Note: the PDK is modified. The flow below ran on IHP SG13G2 with a modified .lib file, in which the cells' delays, pin capacitances and power were randomly rescaled. The results are therefore not those of the original IHP SG13G2. The other PDK files (.lef, .gds, wire RC) are unchanged.

$ cat src/rtl/seq_divider.sv
// ============================================================================
// Module   : seq_divider
// Brief    : Multi-cycle restoring divider, signed/unsigned, one quotient bit
//            per clock, with start/busy/done handshake and error flags.
// Revision : 1.0 - initial release
// ============================================================================
`default_nettype none

module seq_divider #(
    parameter int WIDTH     = 16,
    parameter bit SIGNED_EN = 1'b1
) (
    input  logic             clk,
    input  logic             rst,
    input  logic             start,
    input  logic             signed_mode,
    input  logic [WIDTH-1:0] dividend,
    input  logic [WIDTH-1:0] divisor,
    output logic             busy,
    output logic             done,
    output logic [WIDTH-1:0] quotient,
    output logic [WIDTH-1:0] remainder,
    output logic             div_by_zero,
    output logic             overflow
);

    localparam int               CNT_W  = $clog2(WIDTH);
    localparam logic [1:0]       S_IDLE = 2'd0;
    localparam logic [1:0]       S_CALC = 2'd1;
    localparam logic [1:0]       S_FIX  = 2'd2;
    localparam logic [CNT_W-1:0] C_LAST = CNT_W'(WIDTH - 1);
    localparam logic [WIDTH-1:0] C_MIN  = {1'b1, {(WIDTH-1){1'b0}}};

    logic [1:0]       r_state;
    logic [1:0]       w_state_nxt;
    logic [CNT_W-1:0] r_cnt;
    logic [WIDTH-1:0] r_rem;
    logic [WIDTH-1:0] r_quo;
    logic [WIDTH-1:0] r_dvs;
    logic             r_q_neg;
    logic             r_r_neg;
    logic             r_done;
    logic             r_dbz;
    logic             r_ovf;
    logic [WIDTH-1:0] r_quotient;
    logic [WIDTH-1:0] r_remainder;

    logic             w_sgn;
    logic [WIDTH-1:0] w_dvd_mag;
    logic [WIDTH-1:0] w_dvs_mag;
    logic             w_dvs_zero;
    logic [WIDTH:0]   w_shift;
    logic             w_ge;
    logic [WIDTH-1:0] w_sub;

    generate
        if (SIGNED_EN) begin : g_signed
            assign w_sgn     = signed_mode;
            assign w_dvd_mag = (signed_mode && dividend[WIDTH-1]) ? (~dividend + 1'b1) : dividend;
            assign w_dvs_mag = (signed_mode && divisor[WIDTH-1])  ? (~divisor + 1'b1)  : divisor;
        end else begin : g_unsigned
            logic w_unused_signed_mode;
            assign w_unused_signed_mode = signed_mode;
            assign w_sgn     = 1'b0;
            assign w_dvd_mag = dividend;
            assign w_dvs_mag = divisor;
        end
    endgenerate

    assign w_dvs_zero = (divisor == '0);

    // The partial remainder is always below the divisor, so only the shifted
    // value needs the extra top bit; the stored remainder fits in WIDTH bits.
    assign w_shift = {r_rem, r_quo[WIDTH-1]};
    assign w_ge    = (w_shift >= {1'b0, r_dvs});
    assign w_sub   = w_shift[WIDTH-1:0] - r_dvs;

    // State register
    always_ff @(posedge clk) begin
        if (rst) begin
            r_state <= S_IDLE;
        end else begin
            r_state <= w_state_nxt;
        end
    end

    // Next-state logic
    always_comb begin
        w_state_nxt = r_state;
        case (r_state)
            S_IDLE: begin
                if (start) begin
                    w_state_nxt = w_dvs_zero ? S_FIX : S_CALC;
                end
            end
            S_CALC: begin
                if (r_cnt == C_LAST) begin
                    w_state_nxt = S_FIX;
                end
            end
            S_FIX:   w_state_nxt = S_IDLE;
            default: w_state_nxt = S_IDLE;
        endcase
    end

    // Output logic
    always_comb begin
        busy = 1'b0;
        if (r_state != S_IDLE) begin
            busy = 1'b1;
        end
    end

    // Datapath
    always_ff @(posedge clk) begin
        if (rst) begin
            r_cnt       <= '0;
            r_rem       <= '0;
            r_quo       <= '0;
            r_dvs       <= '0;
            r_q_neg     <= 1'b0;
            r_r_neg     <= 1'b0;
            r_done      <= 1'b0;
            r_dbz       <= 1'b0;
            r_ovf       <= 1'b0;
            r_quotient  <= '0;
            r_remainder <= '0;
        end else begin
            r_done <= 1'b0;
            case (r_state)
                S_IDLE: begin
                    if (start) begin
                        r_cnt <= '0;
                        r_dbz <= w_dvs_zero;
                        r_ovf <= w_sgn && (dividend == C_MIN) && (divisor == '1);
                        r_dvs <= w_dvs_mag;
                        if (w_dvs_zero) begin
                            // Divide-by-zero result is raw and never sign-corrected
                            r_quo   <= '1;
                            r_rem   <= dividend;
                            r_q_neg <= 1'b0;
                            r_r_neg <= 1'b0;
                        end else begin
                            r_quo   <= w_dvd_mag;
                            r_rem   <= '0;
                            r_q_neg <= w_sgn && (dividend[WIDTH-1] ^ divisor[WIDTH-1]);
                            r_r_neg <= w_sgn && dividend[WIDTH-1];
                        end
                    end
                end
                S_CALC: begin
                    r_quo <= {r_quo[WIDTH-2:0], w_ge};
                    r_rem <= w_ge ? w_sub : w_shift[WIDTH-1:0];
                    r_cnt <= r_cnt + 1'b1;
                end
                S_FIX: begin
                    r_quotient  <= r_q_neg ? (~r_quo + 1'b1) : r_quo;
                    r_remainder <= r_r_neg ? (~r_rem + 1'b1) : r_rem;
                    r_done      <= 1'b1;
                end
                default: begin
                    r_done <= 1'b0;
                end
            endcase
        end
    end

    assign done        = r_done;
    assign quotient    = r_quotient;
    assign remainder   = r_remainder;
    assign div_by_zero = r_dbz;
    assign overflow    = r_ovf;

endmodule

`default_nettype wire

$ cat config.mk
export PLATFORM = ihp-sg13g2
export DESIGN_NAME = seq_divider
export DESIGN_NICKNAME = d
export VERILOG_FILES = /design/src/rtl/seq_divider.sv
export SDC_FILE = /design/constraint.sdc
export NUM_CORES = 1
export LEC_CHECK = 0
export ABC_AREA = 1
export BUFFER_PORTS_ARGS = -buffer_cell sg13g2_buf_4
export CAP_MARGIN = 20
export CORE_UTILIZATION = 55
export CTS_CLUSTER_DIAMETER = 40
export DETAILED_ROUTE_END_ITERATION = 10
export GPL_TIMING_DRIVEN = 0
export LIB_FILES = /design/modified/sg13g2_stdcell_typ_1p20V_25C.lib
export PLACE_DENSITY_LB_ADDON = 0.12
export SETUP_SLACK_MARGIN = 0.5
export SLEW_MARGIN = 10
export SYNTH_ARGS = -nofsm -noshare
export SYNTH_HDL_FRONTEND = slang
export SYNTH_SLANG_ARGS = --single-unit
$ cat constraint.sdc
create_clock -name clk -period 2.78 [get_ports clk]
set_input_delay 0.139 -clock clk [delete_from_list [all_inputs] [get_ports clk]]
set_output_delay 0.139 -clock clk [all_outputs]
set_load 0.005 [all_outputs]
$ cat ihp-sg13g2_excerpts/config.mk
# Some lines of ihp-sg13g2/config.mk
# The design's config.mk overrides what is set with ?=.
export DONT_USE_CELLS += \
sg13g2_lgcp_1 \
sg13g2_sighold \
sg13g2_slgcp_1 \
sg13g2_dfrbp_2
export MIN_ROUTING_LAYER    ?= Metal2
export MAX_ROUTING_LAYER    ?= Metal5
$ cat ihp-sg13g2_excerpts/tech.lef
# Some lines of ihp-sg13g2/lef/sg13g2_tech.lef
LAYER Metal2
  TYPE ROUTING ;
  DIRECTION VERTICAL ;
  PITCH 0.48 ;
  WIDTH 0.20 ;
END Metal2
LAYER Metal3
  TYPE ROUTING ;
  DIRECTION HORIZONTAL ;
  PITCH 0.42 ;
  WIDTH 0.20 ;
END Metal3
LAYER Metal4
  TYPE ROUTING ;
  DIRECTION VERTICAL ;
  PITCH 0.48 ;
  WIDTH 0.20 ;
END Metal4
LAYER Metal5
  TYPE ROUTING ;
  DIRECTION HORIZONTAL ;
  PITCH 0.42 ;
  WIDTH 0.20 ;
END Metal5
# Some lines of ihp-sg13g2/lef/sg13g2_stdcell.lef
SITE CoreSite
  CLASS CORE ;
  SIZE 0.48 BY 3.78 ;
END CoreSite
$ cat ihp-sg13g2_excerpts/setRC.tcl
# Some lines of ihp-sg13g2/setRC.tcl
# Resistance in kohm and capacitance in pF, per um of wire. Final timing uses extracted values instead.
set_layer_rc -layer Metal2 -resistance 2.53519E-03 -capacitance 1.69121E-04
set_layer_rc -layer Metal3 -resistance 1.54329E-03 -capacitance 1.82832E-04
set_layer_rc -layer Metal4 -resistance 6.31424E-04 -capacitance 1.66454E-04
set_layer_rc -layer Metal5 -resistance 6.84051E-04 -capacitance 8.57431E-05
set_wire_rc -signal -resistance 2.07259E-03 -capacitance 1.73072E-04
set_wire_rc -clock -resistance 2.48603E-03 -capacitance 1.44812E-04
$ cat ihp-sg13g2_excerpts/modified/cells.lib
/* modified .lib (not the original values) */
/* An excerpt, not the whole library; the values are the modified ones that the flow read. It holds,
   for a selection of cell families, the type with the most instances after synthesis (run 1). It
   also covers part of the worst setup path after synthesis (run 1). Delay tables are given for some
   arcs of that path, cut to the rows and columns near its slews and loads. Further tables are
   examples, with their first few index points only. Other cells, attributes and tables are omitted.
   */
/* /design/modified/sg13g2_stdcell_typ_1p20V_25C.lib (modified) */
library (sg13g2_stdcell_typ_1p20V_25C) {
  delay_model : table_lookup;
  capacitive_load_unit (1,pf);
  leakage_power_unit : "1pW";
  time_unit : "1ns";
  voltage_unit : "1V";
  input_threshold_pct_fall : 50;
  input_threshold_pct_rise : 50;
  nom_voltage : 1.2;
  output_threshold_pct_fall : 50;
  output_threshold_pct_rise : 50;
  slew_lower_threshold_pct_fall : 20;
  slew_lower_threshold_pct_rise : 20;
  slew_upper_threshold_pct_fall : 80;
  slew_upper_threshold_pct_rise : 80;
  power_lut_template (POWER_7x7ds1) {
    variable_1 : input_transition_time;
    variable_2 : total_output_net_capacitance;
  }
  lu_table_template (TIMING_DELAY_7x7ds1) {
    variable_1 : input_net_transition;
    variable_2 : total_output_net_capacitance;
  }
  power_lut_template (passive_POWER_7x1ds1) {
    variable_1 : input_transition_time;
  }
  cell (sg13g2_a21oi_1) {
    area : 9.072;
    cell_leakage_power : 135.083;
    pin (Y) {
      direction : "output";
      function : "!((A1*A2)+B1)";
      timing () {
        related_pin : "A1";
        timing_sense : negative_unate;
        timing_type : combinational;
        cell_rise (TIMING_DELAY_7x7ds1) {
          index_1 ("0.0186, 0.0966, 0.174");
          index_2 ("0.001, 0.0234, 0.039");
          values ( \
            "0.0534776, 0.203721, 0.306359", \
            "0.0828185, 0.240725, 0.343846", \
            "0.0988797, 0.271835, 0.376268" \
          );
        }
      }
      internal_power () {
        related_pin : "B1";
        rise_power (POWER_7x7ds1) {
          index_1 ("0.0186, 0.0966, 0.174");
          index_2 ("0.001, 0.0234, 0.039");
          values ( \
            "0.00163154, 0.00195706, 0.00192703", \
            "0.00158829, 0.00177601, 0.00181095", \
            "0.00170033, 0.00172032, 0.0017636" \
          );
        }
      }
    }
    pin (A1) {
      direction : "input";
      capacitance : 0.00328517;
      rise_capacitance : 0.00325465;
      fall_capacitance : 0.00331569;
    }
    pin (A2) {
      direction : "input";
      capacitance : 0.00332394;
      rise_capacitance : 0.00337444;
      fall_capacitance : 0.00327344;
    }
    pin (B1) {
      direction : "input";
      capacitance : 0.00313734;
      rise_capacitance : 0.00321419;
      fall_capacitance : 0.00306049;
    }
  }
  cell (sg13g2_and4_1) {
    area : 14.5152;
    cell_leakage_power : 353.948;
    pin (X) {
      direction : "output";
      function : "(A*B*C*D)";
      timing () {
        related_pin : "A";
        timing_sense : positive_unate;
        timing_type : combinational;
        cell_rise (TIMING_DELAY_7x7ds1) {
          index_1 ("0.0186, 0.0966");
          index_2 ("0.001, 0.0234, 0.039");
          values ( \
            "0.124023, 0.214348, 0.264018", \
            "0.156807, 0.24788, 0.297461" \
          );
        }
      }
    }
    pin (A) {
      direction : "input";
      capacitance : 0.00213279;
      rise_capacitance : 0.00212076;
      fall_capacitance : 0.00214483;
    }
    pin (B) {
      direction : "input";
      capacitance : 0.00224621;
      rise_capacitance : 0.00227723;
      fall_capacitance : 0.00221518;
    }
    pin (C) {
      direction : "input";
      capacitance : 0.00224207;
      rise_capacitance : 0.00228147;
      fall_capacitance : 0.00220267;
    }
    pin (D) {
      direction : "input";
      capacitance : 0.00224924;
      rise_capacitance : 0.00229713;
      fall_capacitance : 0.00220133;
    }
  }
  cell (sg13g2_buf_1) {
    area : 7.2576;
    cell_leakage_power : 205.19;
    pin (X) {
      direction : "output";
      function : "A";
    }
    pin (A) {
      direction : "input";
      capacitance : 0.00212759;
      rise_capacitance : 0.00215517;
      fall_capacitance : 0.00210001;
    }
  }
  cell (sg13g2_buf_4) {
    area : 14.5152;
    pin (X) {
      direction : "output";
      function : "A";
      timing () {
        related_pin : "A";
        timing_sense : positive_unate;
        timing_type : combinational;
        cell_rise (TIMING_DELAY_7x7ds1) {
          index_1 ("0.0186, 0.0966");
          index_2 ("0.001, 0.0936");
          values ( \
            "0.0843266, 0.174302", \
            "0.133949, 0.225331" \
          );
        }
      }
    }
    pin (A) {
      direction : "input";
      capacitance : 0.00348002;
      rise_capacitance : 0.00362765;
      fall_capacitance : 0.0033324;
    }
  }
  cell (sg13g2_dfrbpq_1) {
    area : 48.9888;
    cell_leakage_power : 612.619;
    pin (Q) {
      direction : "output";
      function : "IQ";
      timing () {
        related_pin : "CLK";
        timing_sense : non_unate;
        timing_type : rising_edge;
        cell_rise (TIMING_DELAY_7x7ds1) {
          index_1 ("0.0186, 0.0966");
          index_2 ("0.0234, 0.039, 0.0648");
          values ( \
            "0.350058, 0.418498, 0.532052", \
            "0.410329, 0.478952, 0.591941" \
          );
        }
      }
    }
    pin (CLK) {
      direction : "input";
      capacitance : 0.00265889;
      rise_capacitance : 0.00285058;
      fall_capacitance : 0.00243526;
      internal_power () {
        rise_power (passive_POWER_7x1ds1) {
          index_1 ("0.0186, 0.0966");
          values ( \
            "0.0106049, 0.0102341" \
          );
        }
      }
    }
    pin (D) {
      direction : "input";
      capacitance : 0.00136284;
      rise_capacitance : 0.00135315;
      fall_capacitance : 0.00137253;
    }
    pin (RESET_B) {
      direction : "input";
      capacitance : 0.00488319;
      rise_capacitance : 0.00489273;
      fall_capacitance : 0.00487524;
    }
    ff (IQ,IQN) {
      clear : "RESET_B'";
      clocked_on : "CLK";
      next_state : "D";
    }
  }
  cell (sg13g2_inv_1) {
    area : 5.4432;
    cell_leakage_power : 104.585;
    pin (Y) {
      direction : "output";
      function : "!(A)";
      timing () {
        related_pin : "A";
        timing_sense : negative_unate;
        timing_type : combinational;
        cell_rise (TIMING_DELAY_7x7ds1) {
          index_1 ("0.0186, 0.0966");
          index_2 ("0.001, 0.0234, 0.039");
          values ( \
            "0.0228268, 0.0942356, 0.142232", \
            "0.0442151, 0.141391, 0.1913" \
          );
        }
      }
    }
    pin (A) {
      direction : "input";
      capacitance : 0.0028101;
      rise_capacitance : 0.00286082;
      fall_capacitance : 0.0027594;
    }
  }
  cell (sg13g2_nand2_1) {
    area : 7.2576;
    cell_leakage_power : 176.303;
    pin (Y) {
      direction : "output";
      function : "!(A*B)";
      timing () {
        related_pin : "A";
        timing_sense : negative_unate;
        timing_type : combinational;
        cell_rise (TIMING_DELAY_7x7ds1) {
          index_1 ("0.0186, 0.0966");
          index_2 ("0.001, 0.0234, 0.039");
          values ( \
            "0.0338498, 0.129422, 0.193843", \
            "0.0651213, 0.192974, 0.259694" \
          );
        }
      }
    }
    pin (A) {
      direction : "input";
      capacitance : 0.00300137;
      rise_capacitance : 0.00304475;
      fall_capacitance : 0.00295799;
    }
    pin (B) {
      direction : "input";
      capacitance : 0.00309724;
      rise_capacitance : 0.00321987;
      fall_capacitance : 0.00297461;
    }
  }
  cell (sg13g2_nor2_1) {
    area : 7.2576;
    cell_leakage_power : 166.676;
    pin (Y) {
      direction : "output";
      function : "!(A+B)";
      timing () {
        related_pin : "A";
        timing_sense : negative_unate;
        timing_type : combinational;
        cell_fall (TIMING_DELAY_7x7ds1) {
          index_1 ("0.0966, 0.174");
          index_2 ("0.001, 0.0234");
          values ( \
            "0.0478361, 0.11462", \
            "0.061857, 0.14754" \
          );
        }
      }
      internal_power () {
        related_pin : "B";
        rise_power (POWER_7x7ds1) {
          index_1 ("0.0186, 0.0966, 0.174");
          index_2 ("0.001, 0.0234, 0.039");
          values ( \
            "0.00201821, 0.00239569, 0.00239796", \
            "0.00194284, 0.00216684, 0.00219893", \
            "0.00208206, 0.00214686, 0.00216406" \
          );
        }
      }
    }
    pin (A) {
      direction : "input";
      capacitance : 0.00215888;
      rise_capacitance : 0.00213865;
      fall_capacitance : 0.00217912;
    }
    pin (B) {
      direction : "input";
      capacitance : 0.00207253;
      rise_capacitance : 0.00212487;
      fall_capacitance : 0.00202019;
    }
  }
  cell (sg13g2_nor2b_1) {
    area : 9.072;
    pin (Y) {
      direction : "output";
      function : "!(A+!B_N)";
      timing () {
        related_pin : "A";
        timing_sense : negative_unate;
        timing_type : combinational;
        cell_fall (TIMING_DELAY_7x7ds1) {
          index_1 ("0.0186, 0.0966");
          index_2 ("0.001, 0.0234, 0.039");
          values ( \
            "0.0203344, 0.0685526, 0.100636", \
            "0.0400637, 0.111403, 0.146273" \
          );
        }
      }
    }
    pin (A) {
      direction : "input";
      capacitance : 0.00207567;
      rise_capacitance : 0.00212814;
      fall_capacitance : 0.0020232;
    }
    pin (B_N) {
      direction : "input";
      capacitance : 0.00160881;
      rise_capacitance : 0.00163025;
      fall_capacitance : 0.00158738;
    }
  }
  cell (sg13g2_nor3_1) {
    area : 9.072;
    pin (Y) {
      direction : "output";
      function : "!(A+B+C)";
      timing () {
        related_pin : "C";
        timing_sense : negative_unate;
        timing_type : combinational;
        cell_rise (TIMING_DELAY_7x7ds1) {
          index_1 ("0.0186, 0.0966");
          index_2 ("0.001, 0.0234");
          values ( \
            "0.0511221, 0.23799", \
            "0.074333, 0.265348" \
          );
        }
      }
    }
    pin (A) {
      direction : "input";
      capacitance : 0.0021378;
      rise_capacitance : 0.00210879;
      fall_capacitance : 0.00216679;
    }
    pin (B) {
      direction : "input";
      capacitance : 0.0021458;
      rise_capacitance : 0.00213898;
      fall_capacitance : 0.00215263;
    }
    pin (C) {
      direction : "input";
      capacitance : 0.00205812;
      rise_capacitance : 0.00211309;
      fall_capacitance : 0.00200315;
    }
  }
  cell (sg13g2_nor3_2) {
    area : 16.3296;
    pin (Y) {
      direction : "output";
      function : "!(A+B+C)";
      timing () {
        related_pin : "C";
        timing_sense : negative_unate;
        timing_type : combinational;
        cell_rise (TIMING_DELAY_7x7ds1) {
          index_1 ("0.0186, 0.0966, 0.174");
          index_2 ("0.001, 0.0468, 0.078");
          values ( \
            "0.043057, 0.235779, 0.363406", \
            "0.0646605, 0.26304, 0.391334", \
            "0.0779257, 0.291507, 0.419747" \
          );
        }
      }
    }
    pin (A) {
      direction : "input";
      capacitance : 0.00408938;
      rise_capacitance : 0.00404268;
      fall_capacitance : 0.00413608;
    }
    pin (B) {
      direction : "input";
      capacitance : 0.00408378;
      rise_capacitance : 0.00408261;
      fall_capacitance : 0.00408494;
    }
    pin (C) {
      direction : "input";
      capacitance : 0.00395601;
      rise_capacitance : 0.00407764;
      fall_capacitance : 0.00383438;
    }
  }
  cell (sg13g2_o21ai_1) {
    area : 9.072;
    cell_leakage_power : 150.702;
    pin (Y) {
      direction : "output";
      function : "!((A1+A2)*B1)";
      timing () {
        related_pin : "A1";
        timing_sense : negative_unate;
        timing_type : combinational;
        cell_rise (TIMING_DELAY_7x7ds1) {
          index_1 ("0.0186, 0.0966, 0.174");
          index_2 ("0.001, 0.0234");
          values ( \
            "0.0721888, 0.241517", \
            "0.102976, 0.276515", \
            "0.122995, 0.306466" \
          );
        }
      }
    }
    pin (A1) {
      direction : "input";
      capacitance : 0.0034727;
      rise_capacitance : 0.00356811;
      fall_capacitance : 0.00337729;
    }
    pin (A2) {
      direction : "input";
      capacitance : 0.00344082;
      rise_capacitance : 0.00363337;
      fall_capacitance : 0.00324827;
    }
    pin (B1) {
      direction : "input";
      capacitance : 0.00330592;
      rise_capacitance : 0.00339861;
      fall_capacitance : 0.00321323;
    }
  }
  cell (sg13g2_or2_1) {
    area : 9.072;
    cell_leakage_power : 184.981;
    pin (X) {
      direction : "output";
      function : "(A+B)";
      timing () {
        related_pin : "A";
        timing_sense : positive_unate;
        timing_type : combinational;
        cell_rise (TIMING_DELAY_7x7ds1) {
          index_1 ("0.0186, 0.0966");
          index_2 ("0.001, 0.0234");
          values ( \
            "0.062567, 0.135799", \
            "0.103819, 0.177631" \
          );
        }
      }
    }
    pin (A) {
      direction : "input";
      capacitance : 0.00232062;
      rise_capacitance : 0.00231174;
      fall_capacitance : 0.0023295;
    }
    pin (B) {
      direction : "input";
      capacitance : 0.00215929;
      rise_capacitance : 0.00220802;
      fall_capacitance : 0.00211055;
    }
  }
  cell (sg13g2_tiehi) {
    area : 7.2576;
    cell_leakage_power : 106.842;
    pin (L_HI) {
      direction : "output";
      function : "1";
    }
  }
  cell (sg13g2_xnor2_1) {
    area : 14.5152;
    cell_leakage_power : 208.401;
    pin (Y) {
      direction : "output";
      function : "!(A^B)";
      timing () {
        related_pin : "A";
        timing_sense : non_unate;
        timing_type : combinational;
        cell_rise (TIMING_DELAY_7x7ds1) {
          index_1 ("0.0186, 0.0966, 0.174");
          index_2 ("0.001, 0.0234, 0.039");
          values ( \
            "0.0609236, 0.208785, 0.309509", \
            "0.0917703, 0.244813, 0.345944", \
            "0.110933, 0.275931, 0.377936" \
          );
        }
      }
    }
    pin (A) {
      direction : "input";
      capacitance : 0.00483474;
      rise_capacitance : 0.00486328;
      fall_capacitance : 0.0048062;
    }
    pin (B) {
      direction : "input";
      capacitance : 0.00437595;
      rise_capacitance : 0.00439426;
      fall_capacitance : 0.00435763;
    }
  }
}
(results with the modified .lib)
Word-level counts from Yosys, hierarchy flattened
Cells that the tools add are included.
Operators by class
  reductions and logical operators: 12
  $lt $le $gt $ge: 1
  $add $sub $neg: 6
  eq/ne operators: 7
  mux-type cells: 21
  bitwise gates (word level): 5
Operator list (count)
  2-to-1 mux 16 bit: 9
  adder 16 x 1 -> 16 bit, second input constant: 4
  NOT 16 bit: 4
  one-hot mux 16 bit (2 select lines): 2
  == test 16 bit, second input constant: 2
  greater-or-equal comparator 17 x 16 -> 1 bit: 1
  zero test 16 bit: 1
  subtractor 16 bit: 1
  one-hot mux 4 bit (2 select lines): 1
  2-to-1 mux 2 bit: 3
  AND reduction 2 bit: 3
  logical AND 1 bit: 5
  adder 4 x 1 -> 4 bit, second input constant: 1
  == test 4 bit, second input constant: 1
  2-to-1 mux 1 bit: 4
  2-to-1 mux 4 bit: 1
  inequality test 2 bit, second input constant: 2
  one-hot mux 2 bit (2 select lines): 1
  nonzero test 2 bit: 2
  == test 2 x 1 -> 1 bit, second input constant: 1
  == test 2 bit, second input constant: 1
  zero test 2 bit: 1
  bitwise XOR 1 bit: 1
Storage, ports and cells
  output and inout port bits: 36
  input bits: 36
  bits in registers: 91
  logic and storage cells: 64

Logic depth before layout (Yosys ltp)
Gate-level depths: netlist (run 1).
  word-level depth: 6
  depth in mapped cells: 28
  gate-level depth less buffers: 26

Worst setup path before layout (run 1)
No wires, ideal clock.
  kind: reg2reg
  start: reg r_rem[0]
  end: reg r_rem[7]
  path slack: 841 ps
  arrival: 1754 ps
  stages on the path, launching flop included: 27
  required time: 2595 ps
  setup time: 185 ps
  clock period less this slack: 1939 ps
  cells stage by stage: dfrbpq_1 > nor2_1 > nor2_1 > nor2_1 > nor2b_2 > nor2b_1 > nor2b_2 > nor2b_2 > nor3_1 > nor3_2 > nor2b_2 > nor3_2 > nor2b_2 > nor3_2 > nor2b_2 > nor2b_1 > nor2b_1 > nor3_2 > nor2b_2 > nor3_2 > nor3_2 > buf_4 > buf_8 > nor2_1 > nor3_1 > nor2b_1 > nor2b_2
On the way
  longest elaborated chain between the ends: 3
RTL lines
  start: declaration: RTL line 37  | logic [WIDTH-1:0] r_rem;
  start signal: assignment: RTL line 140  | r_rem <= dividend;
  start signal: assignment: RTL line 153  | r_rem <= w_ge ? w_sub : w_shift[WIDTH-1:0];
  subtractor 16 bit / greater-or-equal comparator 17 x 16 -> 1 bit (equally long branches): RTL line 76, 75
  2-to-1 mux 16 bit *: RTL line 153
  one-hot mux 16 bit (2 select lines) *: RTL line 130  | case (r_state)
Mark *: on every way between the ends. The rest lies on a longest branch, timed or not.
A chain may end at the register's enable or synchronous reset.

Worst setup path after layout (run 1)
  start: reg r_rem[1]
  end: reg r_rem[13]
Same word-level chain as after synthesis.

Use of the excerpt's cells after synthesis (run 1)
Cells by type
  nor2_1: count 175, area 1270.1 um^2
  inv_1: count 130, area 707.6 um^2
  a21oi_1: count 115, area 1043.3 um^2
  dfrbpq_1: count 91, area 4458.0 um^2
  xnor2_1: count 54, area 783.8 um^2
  nor3_1: count 48, area 435.5 um^2
  nor2b_1: count 31, area 281.2 um^2
  o21ai_1: count 29, area 263.1 um^2
  buf_1: count 23, area 166.9 um^2
  nor3_2: count 13, area 212.3 um^2
  nand2_1: count 4, area 29.0 um^2
  or2_1: count 3, area 27.2 um^2
  and4_1: count 1, area 14.5 um^2
  buf_4: count 1, area 14.5 um^2
  tiehi: count 1, area 7.3 um^2
  types not in the excerpt (19): count 123, area 1663.0 um^2
  total: count 842, area 11377.3 um^2

Slew, load and delay along the worst setup path after synthesis (run 1)
No wires, ideal clock.
Launch
  kind: reg2reg
  launch clock arrival: 0.0000 ns
Arcs
  dfrbpq_1: arc CLK to Q, edges rise to rise, input slew 0.0000 ns, fanout 6, load 0.0247 pF, cell delay 0.3414 ns
  nor2_1: arc A to Y, edges rise to fall, input slew 0.1712 ns, fanout 1, load 0.0022 pF, cell delay 0.0658 ns
  nor2_1: arc A to Y, edges fall to rise, input slew 0.0424 ns, fanout 2, load 0.0066 pF, cell delay 0.0768 ns
  nor2_1: arc B to Y, edges rise to fall, input slew 0.0692 ns, fanout 1, load 0.0039 pF, cell delay 0.0415 ns
  nor2b_2: arc A to Y, edges fall to rise, input slew 0.0317 ns, fanout 2, load 0.0065 pF, cell delay 0.0473 ns
  nor2b_1: arc A to Y, edges rise to fall, input slew 0.0438 ns, fanout 1, load 0.0039 pF, cell delay 0.0340 ns
  nor2b_2: arc A to Y, edges fall to rise, input slew 0.0251 ns, fanout 2, load 0.0085 pF, cell delay 0.0512 ns
  nor2b_2: arc A to Y, edges rise to fall, input slew 0.0502 ns, fanout 2, load 0.0040 pF, cell delay 0.0300 ns
  nor3_1: arc C to Y, edges fall to rise, input slew 0.0230 ns, fanout 2, load 0.0062 pF, cell delay 0.0959 ns
  nor3_2: arc C to Y, edges rise to fall, input slew 0.1090 ns, fanout 3, load 0.0079 pF, cell delay 0.0535 ns
  nor2b_2: arc A to Y, edges fall to rise, input slew 0.0376 ns, fanout 2, load 0.0062 pF, cell delay 0.0480 ns
  nor3_2: arc C to Y, edges rise to fall, input slew 0.0436 ns, fanout 1, load 0.0039 pF, cell delay 0.0304 ns
  [... 3 more ...]
  nor2b_1: arc A to Y, edges rise to fall, input slew 0.0443 ns, fanout 1, load 0.0020 pF, cell delay 0.0294 ns
  nor2b_1: arc A to Y, edges fall to rise, input slew 0.0199 ns, fanout 2, load 0.0062 pF, cell delay 0.0619 ns
  nor3_2: arc C to Y, edges rise to fall, input slew 0.0649 ns, fanout 2, load 0.0061 pF, cell delay 0.0392 ns
  nor2b_2: arc A to Y, edges fall to rise, input slew 0.0325 ns, fanout 2, load 0.0062 pF, cell delay 0.0467 ns
  nor3_2: arc C to Y, edges rise to fall, input slew 0.0428 ns, fanout 2, load 0.0058 pF, cell delay 0.0325 ns
  nor3_2: arc C to Y, edges fall to rise, input slew 0.0372 ns, fanout 1, load 0.0036 pF, cell delay 0.0594 ns
  buf_4: arc A to X, edges rise to rise, input slew 0.0578 ns, fanout 9, load 0.0454 pF, cell delay 0.1528 ns
  buf_8: arc A to X, edges rise to rise, input slew 0.0742 ns, fanout 10, load 0.0226 pF, cell delay 0.1087 ns
  nor2_1: arc B to Y, edges rise to fall, input slew 0.0325 ns, fanout 1, load 0.0022 pF, cell delay 0.0266 ns
  nor3_1: arc B to Y, edges fall to rise, input slew 0.0243 ns, fanout 1, load 0.0021 pF, cell delay 0.0774 ns
  nor2b_1: arc A to Y, edges rise to fall, input slew 0.0640 ns, fanout 1, load 0.0039 pF, cell delay 0.0399 ns
  nor2b_2: arc A to Y, edges fall to rise, input slew 0.0266 ns, fanout 1, load 0.0014 pF, cell delay 0.0315 ns
End of the path
  arrival: 1.7539 ns
  required time: 2.5951 ns
  path slack: 0.8413 ns

(results with the modified .lib)
==> run_results.csv, run 1 <==
group,metric,value,unit
run_status,status,"finished, violations left",
run_status,violations,"max-fanout violations",
floorplanning,start_util,56.68,%
cells_and_area,final_cell_mix,"161 x nor2_1, 133 x inv_1, 112 x a21oi_1, 91 x tiehi, 83 x dfrbpq_1",
global_route,antenna_found_initial,0,
sta,finalSetupTns,0,ns
cells_and_area,drive_gt1_share,19.57,%
routing,antenna_left,0,
sta,slew_headroom,87.90,%
worst_setup_path,crit_buf_inv,5,
worst_setup_path,end_kind,"register",
flow_run,drv_cap,0,
placement,hpwl,19610,um
floorplanning,die_area,31980,sq um
worst_setup_path,start_kind,"register",
global_route,gr-usage-metal3,17.69,%
worst_setup_path,crit_fanout,8,
clock_tree,hold_buffers,0,
worst_setup_path,crit_arrival,2.49,ns
sta,rsz0062_at_grt,"true",
clock_tree,cts.path.max_buffers,2,
global_route,grt_pass1_wl,38110,um
worst_setup_path,critPathRequiredTime,2.95,ns
logic_synthesis,yosysSeqAreaShare,39.18,%
routing,drc,0,
routing,vias_per_cell,5.552,
sta,maxSlewViolCount,0,
logic_synthesis,synth-seq-cells,91,
worst_setup_path,slowest_stage,"dfrbpq_2",
global_route,grt_max_degree,17,
worst_setup_path,crit_top_cell,"nor2b_2",
routing,wl_metal3,11430,um
clock_tree,cts_htree_levels,4,
logic_synthesis,synth_cells,842,
sta,layout_min_cycle_time,2.325,ns
routing,routed_wl,25120,um
cells_and_area,fin_nets,1106,
clock_tree,insertion_delay,0.35,ns
logic_synthesis,synth_ff_type,"dfrbpq_1",
sta,clock_skew,0.01035,ns
sta,final_hold_viol_count,0,
power,leakage,754.0,nW
sta,drv_fanout,1,
sta,worst_pin_slew,0.3034,ns
sta,fin_crit_sh,83.62,%
clock_tree,cts.clk_slew.worst_paths,0.04,ns
clock_tree,cts.sinks,91,
routing,first_pass_iters,5,
floorplanning,die_y,178.8,um
worst_setup_path,worst_path_largest_cell_delay,0.31,ns
worst_setup_path,critical_path_class,"register to register",
global_route,use_metal4,0.7598,%
floorplanning,core-area,20070,sq um
global_route,grt_pass1_vias,5952,
routing,vias,5957,
floorplanning,pin_count,72,
clock_tree,numCtsBuffers,17,
clock_tree,cts_tree,"built",
global_route,gr-usage-metal2,24.26,%
logic_synthesis,ys_warn_count,1,
cells_and_area,n_antenna_cell,0,
worst_hold_path,hold_class,"input port to register",
placement,place.gp.congestion,0.4888,
routing,wl_metal4,1525,um
power,ir_worst_vdd,3.744,mV
logic_synthesis,syn_area_per_cell,13.51,sq um
floorplanning,die_w,178.8,um
routing,drtIter0Drc,374,
floorplanning,tap_cells,0,
placement,io_buffers,70,
global_route,top_usage_layer,"Metal2",
floorplanning,row_count,37,
routing,wl_metal2,12140,um
cells_and_area,final_common_cell,"nor2_1",
global_route,track_usage,10.50,%
sta,setup_viol,0,
global_route,overflow,0,
power,p_per_area,257.2,nW/um^2
routing,wire_per_inst,23.41,um
cells_and_area,syn2layout_area_growth,28.08,%
clock_tree,ctsRootBufferMaster,"buf_8",
worst_setup_path,cp_top_family,"simple AND/OR/NAND/NOR gates",
logic_synthesis,yosysUniqueCellTypes,34,
cells_and_area,fin_util,72.60,%
sta,max_freq,430.2,MHz
logic_synthesis,syn_area,11380,sq um
-- cells by family after synthesis --
kind of cell,count (synthesis),share of synthesized area (%)
AOI/OAI and AO/OA,184,15.77
xor gates and xnor gates,68,8.675
buffers and inverters,179,11.94
DFF,91,39.18
other,1,0.06379
and+or+nand+nor,319,24.37
-- worst register-to-register path, stage delays in order, from the launching register on --
cell and delay, ns:
dfrbpq_2 0.31, buf_2 0.12, nor2_2 0.04, nor2_2 0.06, nor2b_2 0.12, nor2b_2 0.04
nor2b_2 0.05, nor3_2 0.04, nor3_2 0.08, nor2b_2 0.05, nor3_2 0.07, nor2b_2 0.04
nor3_2 0.06, nor2b_2 0.04, nor2b_1 0.06, nor2b_2 0.04, nor3_2 0.10, nor2b_2 0.04
nor3_2 0.11, nor3_2 0.07, buf_8 0.10, buf_16 0.10, buf_16 0.09, buf_16 0.09
nor2_2 0.05, nor3_2 0.04, nor2b_1 0.10, nor2b_2 0.04
-- metrics by stage --
| stage | cells | cell area [sq um] | setup slack, ns | power, mW | hold slack, ns |
|---|---|---|---|---|---|
| floorplan | 932 | 12030 | 0.8413 | 2.373 | 0.2984 |
| global placement | 1002 | 13050 | 0.5428 | 2.558 | 0.3893 |
| detailed placement | 1039 | 13320 | 0.002177 | 2.595 | 0.3992 |
| CTS | 1065 | 14190 | 0.5038 | 3.635 | 0.03207 |
| global route | 1073 | 14570 | 0.2970 | 3.911 | 0.03341 |
| finish | 1073 | 14570 | 0.4553 | 3.748 | 0.04372 |
-- repair_timing --
action	in CTS	in global routing
pin swaps	1	10
gates resized for setup	12	49
setup endpoints to repair	17	22
endpoints found under the hold margin	0	0
setup buffers	4	8
-- cell type report --
cell class,instances,area [sq um]
clock inverters,5,27.22
fillers,994,5499
flip-flops and latches,91,4473
inverters,138,803.8
repair buffers,119,1488
multi-input cells,571,5744
plain buffers,41,627.8
tie cells,91,660.4
clock buffers,17,749.3
-- cells in the mapped netlist (all sizes together) (2+ instances only) --
| cell | number | area share, % |
|---|---|---|
| nor2 | 190 | 13 |
| inv | 138 | 6.9 |
| a21oi | 116 | 9.3 |
| dfrbpq | 91 | 39 |
| nor3 | 61 | 5.7 |
| xnor2 | 54 | 6.9 |
| nor2b | 48 | 4.4 |
| buf | 41 | 5.1 |
| o21ai | 29 | 2.3 |
| a22oi | 20 | 1.9 |
| xor2 | 14 | 1.8 |
| a21o | 11 | 1.2 |
| a221oi | 8 | 1.0 |
| nand2 | 6 | 0.45 |
| nor4 | 4 | 0.38 |
| or2 | 3 | 0.24 |
| nand2b | 2 | 0.16 |
| nand4 | 2 | 0.19 |
-- state kept, by name, summed over array words and instances (netlist names) --
register,count
overflow,1
done,1
r_cnt,4
r_dvs,16
div_by_zero,1
quotient,16
r_state,2
r_rem,16
r_quo,16
r_r_neg,1
remainder,16
r_q_neg,1
-- metal layers --
metal	up-vias	share of wire [%]
Metal2	2622	48
Metal1	3136	-
Metal5	-	0.092
Metal4	7	6.1
Metal3	192	46
-- where the power goes --
| part | switching [mW] | total, mW | internal, mW |
|---|---|---|---|
| combinational | 0.484 | 0.859 | 0.375 |
| clock | 0.404 | 1.01 | 0.601 |
| sequential | 0.0586 | 1.88 | 1.82 |
| total | 0.947 | 3.75 | 2.80 |
-- path summary, 6_finish.rpt --
path / start / end / slack, ns / depth (start not counted)
max reg2reg: r_rem[1] / r_rem[13] / 0.46 / 27
min: divisor[0] / r_dvs[0] / 0.04 / 2
min reg2reg: r_cnt[2] / r_cnt[2] / 0.41 / 2
max: r_rem[1] / r_rem[13] / 0.46 / 27
(Power assumes the default switching activity.)
==> run 2: changes to the inputs <==
--- a/config.mk
+++ b/config.mk
@@ -8,7 +8,7 @@
 export ABC_AREA = 1
 export BUFFER_PORTS_ARGS = -buffer_cell sg13g2_buf_4
 export CAP_MARGIN = 20
-export CORE_UTILIZATION = 55
+export CORE_UTILIZATION = 54
 export CTS_CLUSTER_DIAMETER = 40
 export DETAILED_ROUTE_END_ITERATION = 10
 export GPL_TIMING_DRIVEN = 0
==> constraint.sdc (replaced) <==
create_clock -name clk -period 1.9 [get_ports clk]
set_input_delay 0.095 -clock clk [delete_from_list [all_inputs] [get_ports clk]]
set_output_delay 0.095 -clock clk [all_outputs]
set_load 0.005 [all_outputs]
(results with the modified .lib)
==> run_results.csv, run 2 (synthesis results as in run 1) <==
group,metric,value,unit
run_status,status,"finished, violations left",
run_status,violations,"max-fanout violations, negative setup slack",
power,finalPower,6.064,mW
cells_and_area,syn2layout_area_growth,54.33,%
routing,vias_per_cell,6.007,
worst_hold_path,hold_class,"input port to register",
global_route,grt_pass1_wl,44990,um
cells_and_area,fin_nets,1249,
placement,hpwl,20240,um
routing,wl_metal2,16650,um
power,ir_worst_vdd,4.253,mV
floorplanning,die_w,180.2,um
power,p_per_area,345.3,nW/um^2
clock_tree,cts.sinks,91,
placement,place_area,13570,sq um
clock_tree,cts.clk_slew.worst_paths,0.04,ns
routing,routed_wl,34980,um
routing,drtIter0Drc,609,
floorplanning,pin_count,72,
cells_and_area,final_cell_mix,"149 x buf_1, 126 x nor2_1, 102 x inv_1, 94 x a21oi_1, 91 x tiehi",
global_route,track_usage,12.11,%
routing,wl_metal4,4919,um
floorplanning,die_area,32460,sq um
routing,wl_metal3,13370,um
floorplanning,core-area,20750,sq um
placement,post-place-cells,1039,
routing,wire_per_inst,28.55,um
global_route,grt_max_degree,17,
power,pwr-share-seq,45.6,%
cells_and_area,n_antenna_cell,0,
worst_setup_path,end_kind,"register",
worst_setup_path,crit_fanout,5,
power,p_clk_share,25.7,%
routing,antenna_left,0,
worst_setup_path,critical_path_class,"register to register",
worst_setup_path,rrSetupSlack,-0.63,ns
routing,vias,7359,
sta,rsz0062_at_grt,"true",
sta,final_hold_viol_count,0,
sta,fin_crit_sh,133.4,%
global_route,grt_pass1_vias,6566,
clock_tree,numCtsBuffers,17,
sta,layout_min_cycle_time,2.535,ns
placement,place.gp.congestion,0.4918,
routing,drc,0,
global_route,overflow,0,
sta,drv_fanout,1,
floorplanning,row_count,38,
sta,layout_setup_ws,-0.6349,ns
sta,slew_headroom,86.16,%
worst_hold_path,worstHoldStart,"divisor[5]",
floorplanning,tap_cells,0,
cells_and_area,final_common_cell,"buf_1",
cells_and_area,instances_no_fill,1225,
clock_tree,cts_tree,"built",
worst_setup_path,critPathRequiredTime,2.07,ns
power,p_sw,1.688,mW
global_route,antenna_found_initial,0,
clock_tree,cts_htree_levels,4,
cells_and_area,fin_util,84.61,%
sta,setup_viol,44,
cells_and_area,final_area,17560,sq um
power,switching_share,27.84,%
worst_hold_path,min_path_cells,3,
floorplanning,die_y,180.2,um
power,leakage,678.9,nW
placement,io_buffers,70,
worst_setup_path,reg2reg_depth,22,
placement,pre_cts_ws,-0.8025,ns
sta,worst_pin_slew,0.3471,ns
clock_tree,insertion_delay,0.35,ns
sta,clock_skew,0.007536,ns
sta,maxSlewViolCount,0,
cells_and_area,drive_gt1_share,32.08,%
power,combPwrFrac,28.7,%
clock_tree,ctsRootBufferMaster,"buf_8",
sta,max_freq,394.5,MHz
clock_tree,cts.path.max_buffers,2,
routing,first_pass_iters,6,
worst_setup_path,r2r_start,"r_rem[2]",
power,p_int,4.375,mW
worst_setup_path,crit_arrival,2.71,ns
flow_run,drv_cap,0,
floorplanning,start_util,54.83,%
worst_setup_path,reg2reg_to,"r_rem[5]",
worst_setup_path,start_kind,"register",
worst_hold_path,hold_path_end,"r_dvs[5]",
==> run 2: power groups by stage <==
stage,combinational [mW],sequential [mW],clock [mW]
floorplan,0.788,2.75,0
global placement,1.04,2.78,0
detailed placement,1.09,2.78,0
CTS,1.36,2.75,1.55
global route,1.86,2.78,1.64
finish,1.74,2.77,1.56
==> run 2: how the worst max path moves through the flow <==
stage | startpoint | endpoint | slack [ns] | cells after the start
after global routing | r_rem[2] | r_rem[5] | -0.79 | 22
after detailed placement | r_rem[0] | r_rem[13] | -0.80 | 28
after floorplan | r_rem[0] | r_rem[15] | 0.05 | 25
after CTS | r_rem[1] | r_rem[13] | -0.32 | 28
after global placement | r_rem[0] | r_rem[13] | -0.22 | 27
final | r_rem[2] | r_rem[5] | -0.63 | 22
==> run 2: layout make-up <==
cell class	count	area, sq um
Buffer	41	854.6
Clock buffer	26	814.7
Clock inverter	5	27.22
Fill cell	666	3193
Inverter	138	916.3
Multi-Input combinational cell	571	6154
Sequential cell	91	4478
Tie cell	91	660.4
Timing Repair Buffer	262	3654
==> run 2: through the flow <==
| stage | setup TNS, ns | hold slack, ns |
|---|---|---|
| after floorplan | 0 | 0.2544 |
| after global placement | -4.034 | 0.3426 |
| after detailed placement | -16.93 | 0.3470 |
| after CTS | -4.663 | 0.003346 |
| after global routing | -19.46 | 0.002390 |
| final | -13.86 | 0.01870 |
==> run 2: what timing repair did <==
item / CTS / global route
hold buffers: 0 / 0
gates resized for setup: 164 / 132
setup buffers: 102 / 53
pin swaps: 31 / 58
endpoints found under the setup margin: 87 / 87
==> run 2: critical path: stages, from the launching register on <==
cell and delay [ns]:
dfrbpq_2 0.38, inv_1 0.11, nor2_1 0.17, nor2_1 0.09, nor2b_2 0.10, nor3_2 0.13, buf_1 0.12, buf_1 0.07
buf_1 0.07, buf_1 0.08, buf_1 0.08, buf_1 0.09, buf_1 0.10, buf_1 0.09, buf_1 0.08, buf_1 0.08
buf_1 0.09, nor2_1 0.04, xor2_1 0.11, nor2_1 0.12, nor3_2 0.06, nor2b_1 0.07, nor2b_2 0.03
==> run 2: routing by layer <==
layer | part of all wire [%] | track usage (%)
Metal5 | 0.13 | 0
Metal4 | 14 | 1.276
Metal3 | 38 | 18.03
Metal2 | 48 | 30.76
==> run 3: changes to the inputs <==
--- a/config.mk
+++ b/config.mk
@@ -8,7 +8,7 @@
 export ABC_AREA = 1
 export BUFFER_PORTS_ARGS = -buffer_cell sg13g2_buf_4
 export CAP_MARGIN = 20
-export CORE_UTILIZATION = 54
+export CORE_UTILIZATION = 40
 export CTS_CLUSTER_DIAMETER = 40
 export DETAILED_ROUTE_END_ITERATION = 10
 export GPL_TIMING_DRIVEN = 0
@@ -19,3 +19,4 @@
 export SYNTH_ARGS = -nofsm -noshare
 export SYNTH_HDL_FRONTEND = slang
 export SYNTH_SLANG_ARGS = --single-unit
+export TNS_END_PERCENT = 10
(results with the modified .lib)
==> run_results.csv, run 3 (synthesis results as in run 1) <==
group,metric,value,unit
run_status,status,"finished, violations left",
run_status,violations,"max-fanout violations, negative setup slack",
sta,layout_setup_ws,-0.7269,ns
routing,wire_per_inst,23.41,um
clock_tree,cts_tree,"built",
worst_setup_path,slowest_stage,"dfrbpq_2",
global_route,antenna_found_initial,0,
cells_and_area,fillCellCount,1574,
floorplanning,start_util,40.72,%
floorplanning,pin_count,72,
global_route,grt_pass1_wl,41820,um
clock_tree,ctsRootBufferMaster,"buf_8",
worst_hold_path,hold_class,"input port to register",
worst_setup_path,critPathRequiredTime,2.07,ns
sta,max_freq,380.7,MHz
placement,hpwl,20630,um
routing,wl_metal2,13590,um
floorplanning,die_y,203.7,um
sta,layout_min_cycle_time,2.627,ns
floorplanning,die_w,203.7,um
power,p_per_area,361.7,nW/um^2
sta,final_hold_viol_count,0,
cells_and_area,fin_nets,1203,
routing,routed_wl,27620,um
worst_setup_path,crit_top_cell,"buf_1",
global_route,grt_pass1_vias,6340,
cells_and_area,syn2layout_area_growth,41.86,%
global_route,overflow,0,
routing,wl_metal3,12910,um
flow_run,drv_cap,0,
clock_tree,cts.path.max_buffers,2,
worst_setup_path,start_kind,"register",
global_route,grt_max_degree,17,
clock_tree,numCtsBuffers,17,
placement,pre_cts_ws,-0.7811,ns
clock_tree,cts_htree_levels,4,
sta,finalSetupTns,-8.385,ns
cells_and_area,n_antenna_cell,0,
cells_and_area,final_area,16140,sq um
sta,drv_fanout,1,
cells_and_area,drive_gt1_share,25.17,%
sta,rsz0062_at_grt,"true",
cells_and_area,final_common_cell,"nor2_1",
placement,place.gp.congestion,0.5042,
placement,place_area,13420,sq um
floorplanning,die_area,41480,sq um
clock_tree,cts.clk_slew.worst_paths,0.04,ns
clock_tree,insertion_delay,0.36,ns
routing,drtIter0Drc,279,
worst_setup_path,crit_fanout,3,
routing,vias_per_cell,5.278,
sta,clock_skew,0.01077,ns
power,finalPower,5.839,mW
routing,first_pass_iters,4,
sta,maxSlewViolCount,0,
clock_tree,cts.sinks,91,
worst_setup_path,critical_path_class,"register to register",
power,leakage,1508,nW
routing,vias,6228,
power,ir_worst_vdd,6.663,mV
cells_and_area,final_cell_mix,"140 x nor2_1, 124 x buf_1, 121 x inv_1, 107 x a21oi_1, 91 x tiehi",
routing,antenna_left,0,
worst_setup_path,worst_path_largest_cell_delay,0.36,ns
global_route,track_usage,8.951,%
floorplanning,row_count,44,
worst_setup_path,end_kind,"register",
floorplanning,core-area,27940,sq um
sta,slew_headroom,87.70,%
worst_setup_path,crit_arrival,2.80,ns
routing,wl_metal4,1094,um
sta,setup_viol,20,
floorplanning,tap_cells,0,
placement,io_buffers,70,
sta,worst_pin_slew,0.3083,ns
sta,fin_crit_sh,138.3,%
routing,drc,0,
## run 3: timing repair
item / 4_1_cts / 5_1_grt
setup endpoints to repair: 86 / 73
pin swaps: 27 / 37
hold buffers: 8 / 2
setup buffers: 85 / 14
endpoints found under the hold margin: 8 / 2
gates resized for setup: 104 / 69
## run 3: per-layer routing
layer	GRT usage, %	share of wire [%]
Metal5	0	0.11
Metal4	0.5259	4.0
Metal3	15.35	47
Metal2	20.48	49
## run 3: cell type report
type	instances	area, sq um	area share [%]
plain buffers	41	705.8	4.373
clock buffers	27	821.9	5.092
clock inverters	5	27.22	0.1686
inverters	138	863.7	5.351
multi-input cells	571	5928	36.72
flip-flops and latches	91	4469	27.69
tie cells	91	660.4	4.092
repair buffers	216	2665	16.51
## run 3: metrics by stage
stage / hold WS [ns] / std cells / utilization [%]
after floorplan: 0.2544 / 932 / -
final: 0.01894 / 1180 / 57.77
after global placement: 0.3499 / 1002 / 47.08
after detailed placement: 0.3460 / 1039 / 48.05
after CTS: 0.0003611 / 1164 / 56.12
after global routing: 0.006037 / 1180 / 57.77
## run 3: worst paths after layout
path	cells after the start	slack, ns	from	to
hold reg to reg	2	0.41	r_cnt[2]	r_cnt[2]
setup reg to reg	25	-0.73	r_rem[0]	r_rem[0]
setup / recovery	25	-0.73	r_rem[0]	r_rem[0]
hold / removal	3	0.02	divisor[6]	r_dvs[6]
## run 3: power by group
| group | internal, mW | switching (mW) |
|---|---|---|
| clock | 0.921 | 0.619 |
| combinational | 0.725 | 0.817 |
| sequential | 2.67 | 0.0863 |
| total | 4.31 | 1.52 |
## run 3: worst max-delay path: cells and delay by family, from the launching register on
family / cells / cell delay, ns
AOI/OAI and AO/OA: 1 / 0.07
DFF: 1 / 0.36
buffers and inverters: 23 / 1.93
and+or+nand+nor: 1 / 0.08
